`config.mk`:
```
export PLATFORM = ihp-sg13g2
export DESIGN_NAME = shift_reg_univ
export DESIGN_NICKNAME = d
export VERILOG_FILES = /design/src/rtl/shift_reg_pkg.sv /design/src/rtl/shift_step.sv /design/src/rtl/shift_reg_univ.sv
export SDC_FILE = /design/constraint.sdc
export NUM_CORES = 1
export LEC_CHECK = 0
export BUFFER_PORTS_ARGS = -buffer_cell sg13g2_buf_2
export CAP_MARGIN = 10
export CORE_MARGIN = 20
export CORE_UTILIZATION = 30
export CTS_BUF_LIST = sg13g2_buf_16
export DETAILED_ROUTE_END_ITERATION = 10
export GPL_TIMING_DRIVEN = 0
export MAX_ROUTING_LAYER = Metal4
export SLEW_MARGIN = 0
export SYNTH_ARGS = -nofsm -noshare
export SYNTH_HDL_FRONTEND = slang
export SYNTH_HIERARCHICAL = 1
export SYNTH_SLANG_ARGS = --single-unit
```
`constraint.sdc`:
```
create_clock -name clk -period 1.6 [get_ports clk]
set_clock_uncertainty 0.2 [all_clocks]
set_input_delay 0.16 -clock clk [delete_from_list [all_inputs] [get_ports clk]]
set_output_delay 0.16 -clock clk [all_outputs]
set_load 0.005 [all_outputs]
```
`src/rtl/shift_reg_pkg.sv`:
```
// Shared definitions for the universal shift register: mode codes, FSM states
// and the multi-step mode classifier.
package shift_reg_pkg;

  typedef logic [2:0] mode_t;

  localparam mode_t MODE_HOLD = 3'b000;
  localparam mode_t MODE_LOAD = 3'b001;
  localparam mode_t MODE_SHL  = 3'b010;
  localparam mode_t MODE_SHR  = 3'b011;
  localparam mode_t MODE_ROTL = 3'b100;
  localparam mode_t MODE_ROTR = 3'b101;
  localparam mode_t MODE_ASHR = 3'b110;
  localparam mode_t MODE_RSV  = 3'b111;

  typedef enum logic {
    ST_IDLE = 1'b0,
    ST_RUN  = 1'b1
  } state_e;

  // Only true shift/rotate modes make a multi-step run worth entering.
  function automatic logic is_multi_step(mode_t m);
    return !(m == MODE_HOLD || m == MODE_LOAD || m == MODE_RSV);
  endfunction

endpackage

```
`src/rtl/shift_step.sv`:
```
// Combinational single-step shifter: next register value and shifted-out bit
// for a given mode. Load is resolved by the caller since it needs parallel data.
module shift_step
  import shift_reg_pkg::*;
#(
  parameter int unsigned WIDTH = 8
) (
  input  logic [WIDTH-1:0] q,
  input  mode_t            mode,
  input  logic             sin,
  output logic [WIDTH-1:0] next_q,
  output logic             sout
);

  always_comb begin
    next_q = q;
    sout   = 1'b0;
    case (mode)
      MODE_SHL: begin
        next_q = {q[WIDTH-2:0], sin};
        sout   = q[WIDTH-1];
      end
      MODE_SHR: begin
        next_q = {sin, q[WIDTH-1:1]};
        sout   = q[0];
      end
      MODE_ROTL: begin
        next_q = {q[WIDTH-2:0], q[WIDTH-1]};
        sout   = q[WIDTH-1];
      end
      MODE_ROTR: begin
        next_q = {q[0], q[WIDTH-1:1]};
        sout   = q[0];
      end
      MODE_ASHR: begin
        next_q = {q[WIDTH-1], q[WIDTH-1:1]};
        sout   = q[0];
      end
      default: ;
    endcase
  end

endmodule

```
`src/rtl/shift_reg_univ.sv`:
```
// Universal shift register with parallel load, shift/rotate/arithmetic modes
// and a stallable multi-step shift engine reporting busy/done.
module shift_reg_univ
  import shift_reg_pkg::*;
#(
  parameter int unsigned      WIDTH      = 8,
  parameter logic [WIDTH-1:0] PRESET_VAL = {WIDTH{1'b1}},
  parameter int unsigned      CNT_W      = $clog2(WIDTH + 1)
) (
  input  logic             clk,
  input  logic             reset,
  input  logic             preset,
  input  logic             en,
  input  logic [2:0]       mode,
  input  logic [WIDTH-1:0] d,
  input  logic             sin,
  input  logic             start,
  input  logic [CNT_W-1:0] amount,
  output logic [WIDTH-1:0] q,
  output logic             sout,
  output logic             busy,
  output logic             done
);

  state_e           state_q, state_d;
  mode_t            mode_q, mode_d;
  mode_t            eff_mode;
  logic [CNT_W-1:0] cnt_q, cnt_d;
  logic [CNT_W-1:0] amt_clamp;
  logic [WIDTH-1:0] q_q, q_d;
  logic [WIDTH-1:0] step_q;
  logic             done_q, done_d;

  // While running, the latched mode drives both the shifter and sout.
  assign eff_mode  = (state_q == ST_RUN) ? mode_q : mode;
  assign amt_clamp = (amount > CNT_W'(WIDTH)) ? CNT_W'(WIDTH) : amount;

  shift_step #(
    .WIDTH(WIDTH)
  ) u_shift_step (
    .q     (q_q),
    .mode  (eff_mode),
    .sin   (sin),
    .next_q(step_q),
    .sout  (sout)
  );

  always_comb begin
    state_d = state_q;
    mode_d  = mode_q;
    cnt_d   = cnt_q;
    q_d     = q_q;
    done_d  = 1'b0;
    if (!preset) begin
      q_d     = PRESET_VAL;
      state_d = ST_IDLE;
      cnt_d   = '0;
    end else begin
      unique case (state_q)
        ST_IDLE: begin
          if (start) begin
            mode_d = mode;
            if (amt_clamp == '0 || !is_multi_step(mode)) begin
              cnt_d  = '0;
              done_d = 1'b1;
            end else begin
              cnt_d   = amt_clamp;
              state_d = ST_RUN;
            end
          end else if (en) begin
            q_d = (mode == MODE_LOAD) ? d : step_q;
          end
        end
        ST_RUN: begin
          if (en) begin
            q_d   = step_q;
            cnt_d = cnt_q - CNT_W'(1);
            if (cnt_q == CNT_W'(1)) begin
              state_d = ST_IDLE;
              done_d  = 1'b1;
            end
          end
        end
        default: state_d = ST_IDLE;
      endcase
    end
  end

  always_ff @(posedge clk or negedge reset) begin
    if (!reset) begin
      state_q <= ST_IDLE;
      mode_q  <= MODE_HOLD;
      cnt_q   <= '0;
      q_q     <= '0;
      done_q  <= 1'b0;
    end else begin
      state_q <= state_d;
      mode_q  <= mode_d;
      cnt_q   <= cnt_d;
      q_q     <= q_d;
      done_q  <= done_d;
    end
  end

  assign q    = q_q;
  assign busy = (state_q == ST_RUN);
  assign done = done_q;

endmodule

```
; ---- Word level (Yosys, flattened, before mapping)
; Index checks and enable logic that the tools add are counted.
[totals]
regBits = 17
[classes]
addsub = 1
bitwise = 1
n_eq_ne = 12
n_lt_le_gt_ge = 1
reduce_logical = 10
mux = 27
[ops]
columns = op, n
row1 = $mux 8, 5
row2 = $pmux 8 s5, 1
row3 = $mux 4, 5
row4 = $pmux 8 s2, 1
row5 = $eq 3x3->1 const B, 4
row6 = $ne 3x3->1 const B, 4
row7 = $mux 1, 10
row8 = $pmux 4 s2, 1
row9 = $eq 3x2->1 const B, 2
row10 = $pmux 1 s2, 3
row11 = $reduce_and 3->1, 2
row12 = $eq 4x1->1 const B, 1
row13 = $gt 4x4->1 const B, 1
row14 = $logic_not 4->1, 1
row15 = $sub 4x1->4 const B, 1
row16 = $eq 3x1->1 const B, 1
row17 = $logic_not 3->1, 1
row18 = $logic_or 1x1->1, 3
row19 = $mux 3, 1
row20 = $reduce_or 3->1, 1
row21 = $reduce_and 2->1, 1
row22 = $reduce_or 2->1, 1
row23 = $not 1->1, 1

; ---- Longest topological paths before layout
; Gate-level depths: netlist of run 1.
[logic_depth]
word_depth = 8
mapped_depth = 10

; ---- Modules after synthesis
; Netlist of run 1, hierarchy kept.
[modules_own_cells]
columns = module, n_inst, cells_per_inst, area_each_um2, seq_area_each_um2
row1 = shift_reg_univ, 1, 116, 1843.1, 832.8
row2 = shift_step, 1, 49, 589.7, 0.0

; ---- Least setup slack after synthesis of run 1
; Ideal clock, no wire load.
[synth_path]
path_kind = register to register
start = register state_q (netlist: busy)
end = register q_q[7] (netlist: q[7])
stages_incl_launch_ff = 10
path_slack_ps = -32
arrival_ps = 1304
n_path_buf = 2
required_ps = 1272
period_less_slack_ps = 1632
setup_ps = 128
path_cell_list = dfrbpq_1 buf_1 mux2_1 buf_16 xor2_1 nand3_1 nand3b_1 inv_1 mux2_1 a22oi_1
[synth_via]
elab_chain_len = 8
elab_cells_between_ends = 18
[synth_rtl]
columns = element, line
row1 = from (decl), shift_reg_univ.sv:25  ; state_e state_q, state_d;
row2 = from (signal assigned), shift_reg_univ.sv:97  ; state_q <= state_d;
row3 = $mux 3 (*), shift_reg_univ.sv:35  ; assign eff_mode = (state_q == ST_RUN) ? mode_q : mode;
row4 = via eff_mode[2], shift_reg_univ.sv:27  ; mode_t eff_mode;
row5 = $eq 3x3->1 or $eq 3x2->1 (tied branches), shift_step.sv:18  ; case (mode)
row6 = $pmux 8 s5 (*), shift_step.sv:18
row7 = via step_q[7], shift_reg_univ.sv:31  ; logic [WIDTH-1:0] step_q;
row8 = $mux 8, shift_reg_univ.sv:71  ; q_d = (mode == MODE_LOAD) ? d : step_q;
row9 = $mux 8, shift_reg_univ.sv:70  ; end else if (en) begin
row10 = $mux 8, shift_reg_univ.sv:61  ; if (start) begin
row11 = $pmux 8 s2 (*), shift_reg_univ.sv:59  ; unique case (state_q)
row12 = $mux 8 (*), shift_reg_univ.sv:54  ; if (!preset) begin
row13 = to (signal assigned), shift_reg_univ.sv:100  ; q_q <= q_d;
row14 = to (decl), shift_reg_univ.sv:30  ; logic [WIDTH-1:0] q_q, q_d;
; The timed path passes the listed nets; every way through them passes the cells marked *. The select of a mux whose other input is x is not followed.
; A chain may end at the register's enable or synchronous reset.

; ---- Worst setup path after layout of run 1
[layout_path]
start = register state_q (netlist: busy)
end = register q_q[2] (netlist: q[2])
; Same word-level chain as after synthesis.

==> results_dict.tcl, run 1 <==
set metrics [dict create \
    setup_viol 0 \
    r2r-start "busy" \
    cts_sinks 17 \
    tapCellCount 0 \
    slowest_delay_ns 0.22 \
    tritoncts "done" \
    dp_hpwl_um 3930 \
    cts_root_buf "buf_16" \
    dpl_cell_area_mm2 0.00274 \
    synthCells 165 \
    wl_per_cell_um 23.2 \
    fmax_mhz 637 \
    fillers 504 \
    yosys.area.top_type "dfrbpq_1" \
    synth_top_cell_area_share_pct 34.2 \
    core_area_mm2 0.00780 \
    viasPerCell 5.66 \
    grt_max_degree 9 \
    grt_pass1_vias 1348 \
    cts.path.max_buffers 2 \
    fin_crit_ns 1.57 \
    numCtsBuffers 5 \
    critPathRequiredTime_ns 1.40 \
    grt_pass1_wl_um 8260 \
    first_iter_violations 33 \
    syn_area_mm2 0.00243 \
    top_layer_used "Metal4" \
    ir_drop_mv 3.58 \
    seq_area_um2 835 \
    pin_count 32 \
    htree_levels 2 \
    dr.pass1.iters 4 \
    worst_setup_path_start_kind "flop" \
    fanout_violations 0 \
    antenna_cells 0 \
    final_cell_mix "inv_1 (36), buf_2 (34), dfrbpq_1 (16), mux2_1 (15), buf_1 (13)" \
    finish.utilization_pct 40.0 \
    startpoint "busy" \
    layout_commonest_cell "inv_1" \
    ys.flop_type "dfrbpq_1" \
    area_delta_synth_final_pct 28.3 \
    final_cells 220 \
    min_path_type "in -> async" \
    synthesis.nets 186 \
    clk_pin_slew_ns 0.02 \
    worst_slew_pin_slew_ns 0.250 \
    wl_metal4_um 66 \
    stdcell_area_mm2 0.00312 \
    clk_latency_ns 0.13 \
    worstSetupEndpointType "flop" \
    wl_metal2_um 2620 \
    timing.max_cap.violations 0 \
    track_usage_pct 6.11 \
    ys_seq_elements 17 \
    hold_viol 0 \
    leakage_nw 313 \
    max_slew_margin_pct 90.0 \
    drt-total-wl_um 5100 \
    gp_congestion 0.642 \
    portBuffers 30 \
    synthTopCellsByArea "dfrbpq_1 (34%), mux2_1 (12%), inv_1 (7.4%)" \
    outcome "completed" \
    cp_max_fo 7 \
    slowest_stage "mux2_2" \
    period_share_pct 98.1 \
    yosys_warnings 4 \
    power_mw 1.51 \
    vias 1246 \
    drc 0 \
    path_cells "buf_8, buf_16, mux2_2, xor2_1, buf_2, a221oi_1, inv_1, mux2_1, a22oi_1" \
    dp.cells 199 \
    ant_nets 0 \
    die-area_mm2 0.0169 \
    timing.final.ws_setup_ns 0.0296 \
    worst_hold_slack_ns 0.0223 \
    p_per_area_mw_per_mm2 485 \
    wl_metal3_um 2410 \
    multi_input_area_mm2 0.00129 \
    overflow 0 \
    layout-drive-gt1-share_pct 25.0 \
    finalSetupTns_ns 0 \
    crit_arrival_ns 1.37 \
    grt_antenna_before_repair 0 \
    critPathKind "reg -> reg" \
    yosysSeqAreaShare_pct 34.2 \
    start_util_pct 31.2 \
    final_nets 240 \
    ys_types 34 \
    die_x_um 130 \
    dieHeight_um 130 \
    place_ws_ns -0.334 \
    num_rows 23 \
    final_max_slew_viol_count 0 \
    rsz0062_at_grt "true" \
    syn_area_per_cell_um2 14.7 \
]
[repair_timing]
action | in CTS | in global routing
hold endpoints to repair | 2 | 0
gates resized for setup | 8 | 2
hold buffers | 2 | 0
pin swaps | 4 | 4
setup buffers | 5 | 8
setup endpoints to repair | 9 | 9
[area by class of cell]
class,instances,share of cell area (%)
plain buffers,5,2.56
repair buffers,49,15.6
clock buffers,5,7.27
inverters,34,6.10
multi-input cells,107,41.2
clock inverters,3,0.523
flip-flops and latches,17,26.7
[worst paths after layout]
path                             endpoint  slack (ns)  depth (start not counted)
worst max-delay path                 q[2]        0.03                          9
worst min-delay path                 q[6]        0.02                          1
worst max register to register       q[2]        0.03                          9
worst min register to register  mode_q[2]        0.12                          1
max in group asynchronous       mode_q[1]        0.58                          3
min in group clk                 cnt_q[0]        0.03                          2
[report_power, final]
group,internal (mW),total [mW],switching (mW)
combinational,0.155,0.284,0.128
clock,0.460,0.617,0.157
sequential,0.593,0.612,0.0186
total,1.21,1.51,0.304
[registers in the layout (all words and copies together), names as in the netlist]
register,count
busy,1
cnt_q,4
done,1
mode_q,3
q,8
[cells by family after synthesis]
family                    synth area share (%)
DFF                                       34.2
buffers and inverters                     13.1
xor gates and xnor gates                  2.39
muxes                                     15.1
and+or+nand+nor                           19.5
AOI/OAI and AO/OA                         15.6
[per-layer routing]
layer / GRT usage, % / vias to the layer above
Metal5: - / -
Metal4: 0 / 0
Metal3: 7.10 / 17
Metal2: 10.9 / 543
Metal1: - / 686
[Yosys cell counts, drive strengths merged (2+ instances only)]
library cell and number:
nand3b 6, inv 34, dfrbpq 17, nor4 2, nand3 3, mux2 18, a221oi 6, xnor2 3
nor2 9, nand4 2, nand2b 3, and3 3, o21ai 12, a21oi 6, nand2 8, nor2b 7
a22oi 8, and2 2, nor3 4, buf 7, a21o 3
[worst max-delay path, delay by kind of cell (launching register included)]
family,cells,cell delay [ns]
XOR/XNOR,1,0.14
flip-flops,1,0.20
AO/OA/AOI/OAI,2,0.24
buffers and inverters,4,0.34
multiplexers,2,0.33
Power figures use the tool's default switching activity.
==> run 2, diff against run 1 <==
- clock period: 1.6 -> 1.84 ns (I/O delays scaled with it)
==> results_dict.tcl, run 2 (synthesis results as in run 1) <==
set metrics [dict create \
    min_from "amount[2]" \
    seq_power_share_pct 40.7 \
    setup_viol 0 \
    clk_latency_ns 0.13 \
    overflow 0 \
    outcome "completed" \
    slowest_delay_ns 0.22 \
    final_nets 232 \
    slowest_stage "dfrbpq_2" \
    hold_viol 0 \
    power.switching_uw 264 \
    area_delta_synth_final_pct 24.9 \
    grt_antenna_before_repair 0 \
    crit_arrival_ns 1.51 \
    worstSetupEndpointType "flop" \
    final_cell_mix "inv_1 (36), buf_2 (31), dfrbpq_1 (16), mux2_1 (15), o21ai_1 (12)" \
    max_slew_margin_pct 90.1 \
    final_max_slew_viol_count 0 \
    finish.utilization_pct 38.9 \
    cts_root_buf "buf_16" \
    die_x_um 130 \
    htree_levels 2 \
    wl_per_cell_um 23.5 \
    numCtsBuffers 5 \
    ir_drop_mv 2.97 \
    r2r-start "busy" \
    clock_power_share_pct 41.3 \
    pin_count 32 \
    holdBufCountCts 0 \
    track_usage_pct 6.16 \
    critPathTopFamily "buffers and inverters" \
    critPathKind "reg -> reg" \
    worst_setup_path_start_kind "flop" \
    fmax_mhz 585 \
    num_rows 23 \
    drc 0 \
    period_share_pct 92.9 \
    grt_pass1_vias 1354 \
    cellInternalPower_mw 1.04 \
    p_comb_share_pct 18.0 \
    core_area_mm2 0.00780 \
    cp_max_fo 8 \
    grt_max_degree 9 \
    ant_nets 0 \
    path_cells "buf_1, buf_4, mux2_2, buf_16, xor2_1, buf_1, a221oi_1, inv_1, mux2_1, a22oi_1" \
    largest_reg_flops 8 \
    grt_pass1_wl_um 8270 \
    layout-drive-gt1-share_pct 25.0 \
    fanout_violations 0 \
    layout_commonest_cell "inv_1" \
    first_iter_violations 29 \
    vias 1215 \
    worst_slew_pin_slew_ns 0.247 \
    start_util_pct 31.2 \
    cts.path.max_buffers 2 \
    power_switching_share_pct 20.2 \
    dp_hpwl_um 3840 \
    tapCellCount 0 \
    clk_pin_slew_ns 0.02 \
    worst_hold_slack_ns 0.0247 \
    min_path_type "in -> reg" \
    crit_buf_inv 5 \
    final_cells 212 \
    viasPerCell 5.73 \
    portBuffers 30 \
    p_per_area_mw_per_mm2 430 \
    crit_path_frequent_cell "buf_1" \
    antenna_cells 0 \
    die-area_mm2 0.0169 \
    finalSetupTns_ns 0 \
    dieHeight_um 130 \
    rsz0062_at_grt "false" \
    dr.pass1.iters 4 \
    critPathRequiredTime_ns 1.64 \
    cts_sinks 17 \
    timing.max_cap.violations 0 \
    tritoncts "done" \
    startpoint "busy" \
    drt-total-wl_um 4980 \
    leakage_nw 314 \
    fin_crit_ns 1.71 \
    dp.cells 199 \
    gp_congestion 0.649 \
]
==> run 2: cell types whose count changed in the layout (fill, tap and decap cells not counted) <==
| cell | change |
|---|---|
| buf_1 | -5 |
| buf_2 | -3 |
| buf_4 | +3 |
| dlygate4sd3_1 | -2 |
| a21o_1 | +1 |
| a21o_2 | -1 |
| buf_8 | -1 |
| inv_2 | +1 |
| inv_4 | -1 |
==> run 2: worst register-to-register path, stage delays in order, from the launching register on <==
cell and delay [ns]:
dfrbpq_2 0.22, buf_1 0.11, buf_4 0.12, mux2_2 0.21, buf_16 0.09, xor2_1 0.12, buf_1 0.12, a221oi_1 0.14
inv_1 0.06, mux2_1 0.11, a22oi_1 0.07
==> run 2: through the flow <==
step           instance area [um^2]  setup WS (ns)  total power, mW
3_5_place_dp                   2730        -0.0638            0.756
5_1_grt                        3040         0.0114             1.36
6_report                       3040          0.131             1.31
4_1_cts                        2990         0.0309             1.31
3_3_place_gp                   2710        -0.0211            0.751
2_1_floorplan                  2430          0.208            0.690
==> run 2: power by group through the flow <==
stage               clock network, mW  registers (mW)  logic, mW
finish                          0.540           0.532      0.235
global route                    0.567           0.535      0.259
CTS                             0.550           0.532      0.228
detailed placement                  0           0.535      0.221
global placement                    0           0.534      0.217
floorplan                           0           0.531      0.159
==> run 2: final cells by class <==
| class | count | area (um^2) |
|---|---|---|
| Clock buffer | 5 | 227 |
| Sequential cell | 17 | 835 |
| Fill cell | 520 | 4760 |
| Buffer | 6 | 123 |
| Clock inverter | 3 | 16.3 |
| Multi-Input combinational cell | 107 | 1280 |
| Inverter | 34 | 187 |
| Timing Repair Buffer | 40 | 367 |
==> run 2: repair_timing <==
item                                    4_1_cts  5_1_grt
endpoints found under the setup margin        8        8
setup buffers                                 2        4
gates resized for setup                       1        3
pin swaps                                     1        0
==> run 2: final timing paths <==
| check | end | slack, ns | cells after the start |
|---|---|---|---|
| max | q[6] | 0.13 | 10 |
| min | cnt_q[2] | 0.02 | 3 |
| max reg2reg | q[6] | 0.13 | 10 |
| min reg2reg | mode_q[2] | 0.11 | 1 |
| max in group asynchronous | cnt_q[1] | 0.80 | 3 |
| min in group asynchronous | q[6] | 0.05 | 1 |
==> run 2: metal layers <==
layer,wire length [um],global-route usage (%),vias to the layer above
Metal5,0,-,-
Metal4,35,0,0
Metal3,2440,7.71,6
Metal2,2500,10.2,538
Metal1,-,-,671
==> run 3, diff against run 2 <==
- CELL_PAD_IN_SITES_DETAIL_PLACEMENT: default -> 1
- CELL_PAD_IN_SITES_GLOBAL_PLACEMENT: default -> 2
- PLACE_DENSITY_LB_ADDON: default -> 0.1
==> results_dict.tcl, run 3 (synthesis results as in run 1) <==
set metrics [dict create \
    outcome "completed" \
    overflow 0 \
    dpl_cell_area_mm2 0.00273 \
    period_share_pct 92.3 \
    final_nets 235 \
    dp_hpwl_um 4670 \
    dr.pass1.iters 4 \
    grt_pass1_wl_um 9130 \
    finalSetupTns_ns 0 \
    tritoncts "done" \
    die_x_um 130 \
    antenna_cells 0 \
    cp_max_fo 8 \
    dieHeight_um 130 \
    layout-drive-gt1-share_pct 26.0 \
    fillers 574 \
    setup_viol 0 \
    htree_levels 2 \
    p_comb_share_pct 18.8 \
    numCtsBuffers 5 \
    fanout_violations 0 \
    cts_root_buf "buf_16" \
    fin_crit_ns 1.70 \
    clock_power_share_pct 40.5 \
    grt_pass1_vias 1390 \
    p_per_area_mw_per_mm2 427 \
    rsz0062_at_grt "false" \
    worstSetupEndpointType "flop" \
    portBuffers 30 \
    area_delta_synth_final_pct 26.2 \
    final_max_slew_viol_count 0 \
    layout_commonest_cell "inv_1" \
    critPathRequiredTime_ns 1.64 \
    grt_antenna_before_repair 0 \
    wl_metal2_um 3260 \
    clk_pin_slew_ns 0.02 \
    critPathKind "reg -> reg" \
    power.switching_uw 262 \
    worst_slew_pin_slew_ns 0.237 \
    seq_power_share_pct 40.7 \
    first_iter_violations 59 \
    ant_nets 0 \
    ir_drop_mv 3.23 \
    largest_reg_flops 8 \
    grt_max_degree 9 \
    crit_buf_inv 5 \
    core_area_mm2 0.00780 \
    slowest_delay_ns 0.21 \
    vias 1270 \
    wl_metal4_um 71 \
    max_slew_margin_pct 90.6 \
    fmax_mhz 589 \
    tapCellCount 0 \
    die-area_mm2 0.0169 \
    pin_count 32 \
    worst_hold_slack_ns 0.0311 \
    leakage_nw 295 \
    critPathTopFamily "buffers and inverters" \
    drc 0 \
    slowest_stage "dfrbpq_2" \
    final_cell_mix "inv_1 (36), buf_2 (34), dfrbpq_1 (16), mux2_1 (15), o21ai_1 (12)" \
    cellInternalPower_mw 1.05 \
    start_util_pct 31.2 \
    wl_metal3_um 2380 \
    gp_congestion 0.633 \
    path_cells "buf_2, buf_8, mux2_2, buf_8, xor2_1, buf_2, a221oi_1, inv_1, mux2_1, a22oi_1" \
    min_path_type "in -> reg" \
    power_mw 1.31 \
    timing.max_cap.violations 0 \
    worst_setup_path_start_kind "flop" \
    num_rows 23 \
    crit_arrival_ns 1.50 \
    clk_latency_ns 0.13 \
    wl_per_cell_um 26.5 \
    cts_sinks 17 \
    track_usage_pct 6.71 \
    viasPerCell 5.91 \
    cts.path.max_buffers 2 \
    drt-total-wl_um 5700 \
    stdcell_area_mm2 0.00307 \
    power_switching_share_pct 20.0 \
    hold_viol 0 \
]
[run 3: cell types whose count changed in the layout (fill, tap and decap cells not counted), sizes merged]
cell | before | now
buf | 51 | 54
[run 3: final timing paths]
check                           from         to  slack (ns)  cells past startpoint
setup / recovery                busy       q[3]        0.14                     10
hold / removal             amount[1]   cnt_q[1]        0.03                      3
setup reg to reg                busy       q[3]        0.14                     10
hold reg to reg            mode_q[0]  mode_q[0]        0.12                      1
max in group asynchronous      reset       q[7]        1.09                      2
min in group asynchronous      reset       q[6]        0.05                      1
[run 3: power by group through the flow]
| stage | Combinational, mW | Clock, mW | Sequential, mW |
|---|---|---|---|
| after floorplan | 0.159 | 0 | 0.531 |
| after detailed placement | 0.228 | 0 | 0.537 |
| after global placement | 0.220 | 0 | 0.535 |
| final | 0.247 | 0.530 | 0.533 |
| after global routing | 0.271 | 0.552 | 0.537 |
| after CTS | 0.241 | 0.540 | 0.535 |
[run 3: worst reg2reg max path, delay by kind of cell (launching register included)]
family                 cells  stage delay [ns]
AO/OA/AOI/OAI              2             0.24
XOR/XNOR                   1             0.12
buffers and inverters      5             0.48
flip-flops                 1             0.21
multiplexers               2             0.31
[run 3: layout make-up]
class                   count  area [um^2]  share of cell area [%]
flip-flops and latches     17          835                    27.2
clock inverters             3         16.3                   0.532
plain buffers               6          125                    4.08
clock buffers               5          227                    7.39
repair buffers             43          394                    12.8
multi-input cells         107         1290                    41.9
inverters                  34          187                    6.09
[run 3: stage by stage]
| stage | utilization, % | setup WS [ns] | cells |
|---|---|---|---|
| 3_5_place_dp | 35.0 | -0.155 | 199 |
| 5_1_grt | 39.3 | 0.0322 | 215 |
| 6_report | 39.3 | 0.142 | 215 |
| 3_3_place_gp | 34.7 | -0.0776 | 195 |
| 4_1_cts | 38.7 | 0.00735 | 211 |
| 2_1_floorplan | - | 0.208 | 165 |
[run 3: metal layers]
metal	up-vias	track usage [%]	part of all wire (%)
Metal1	678	-	-
Metal2	574	13.0	57
Metal4	0	0	1.2
Metal5	-	-	0
Metal3	18	6.99	42
[run 3: repair_timing]
item / in CTS / in global routing
hold buffers: 0 / 0
resized for setup: 3 / 4
endpoints found under the setup margin: 9 / 9
pin swaps: 1 / 1
setup buffers: 4 / 5
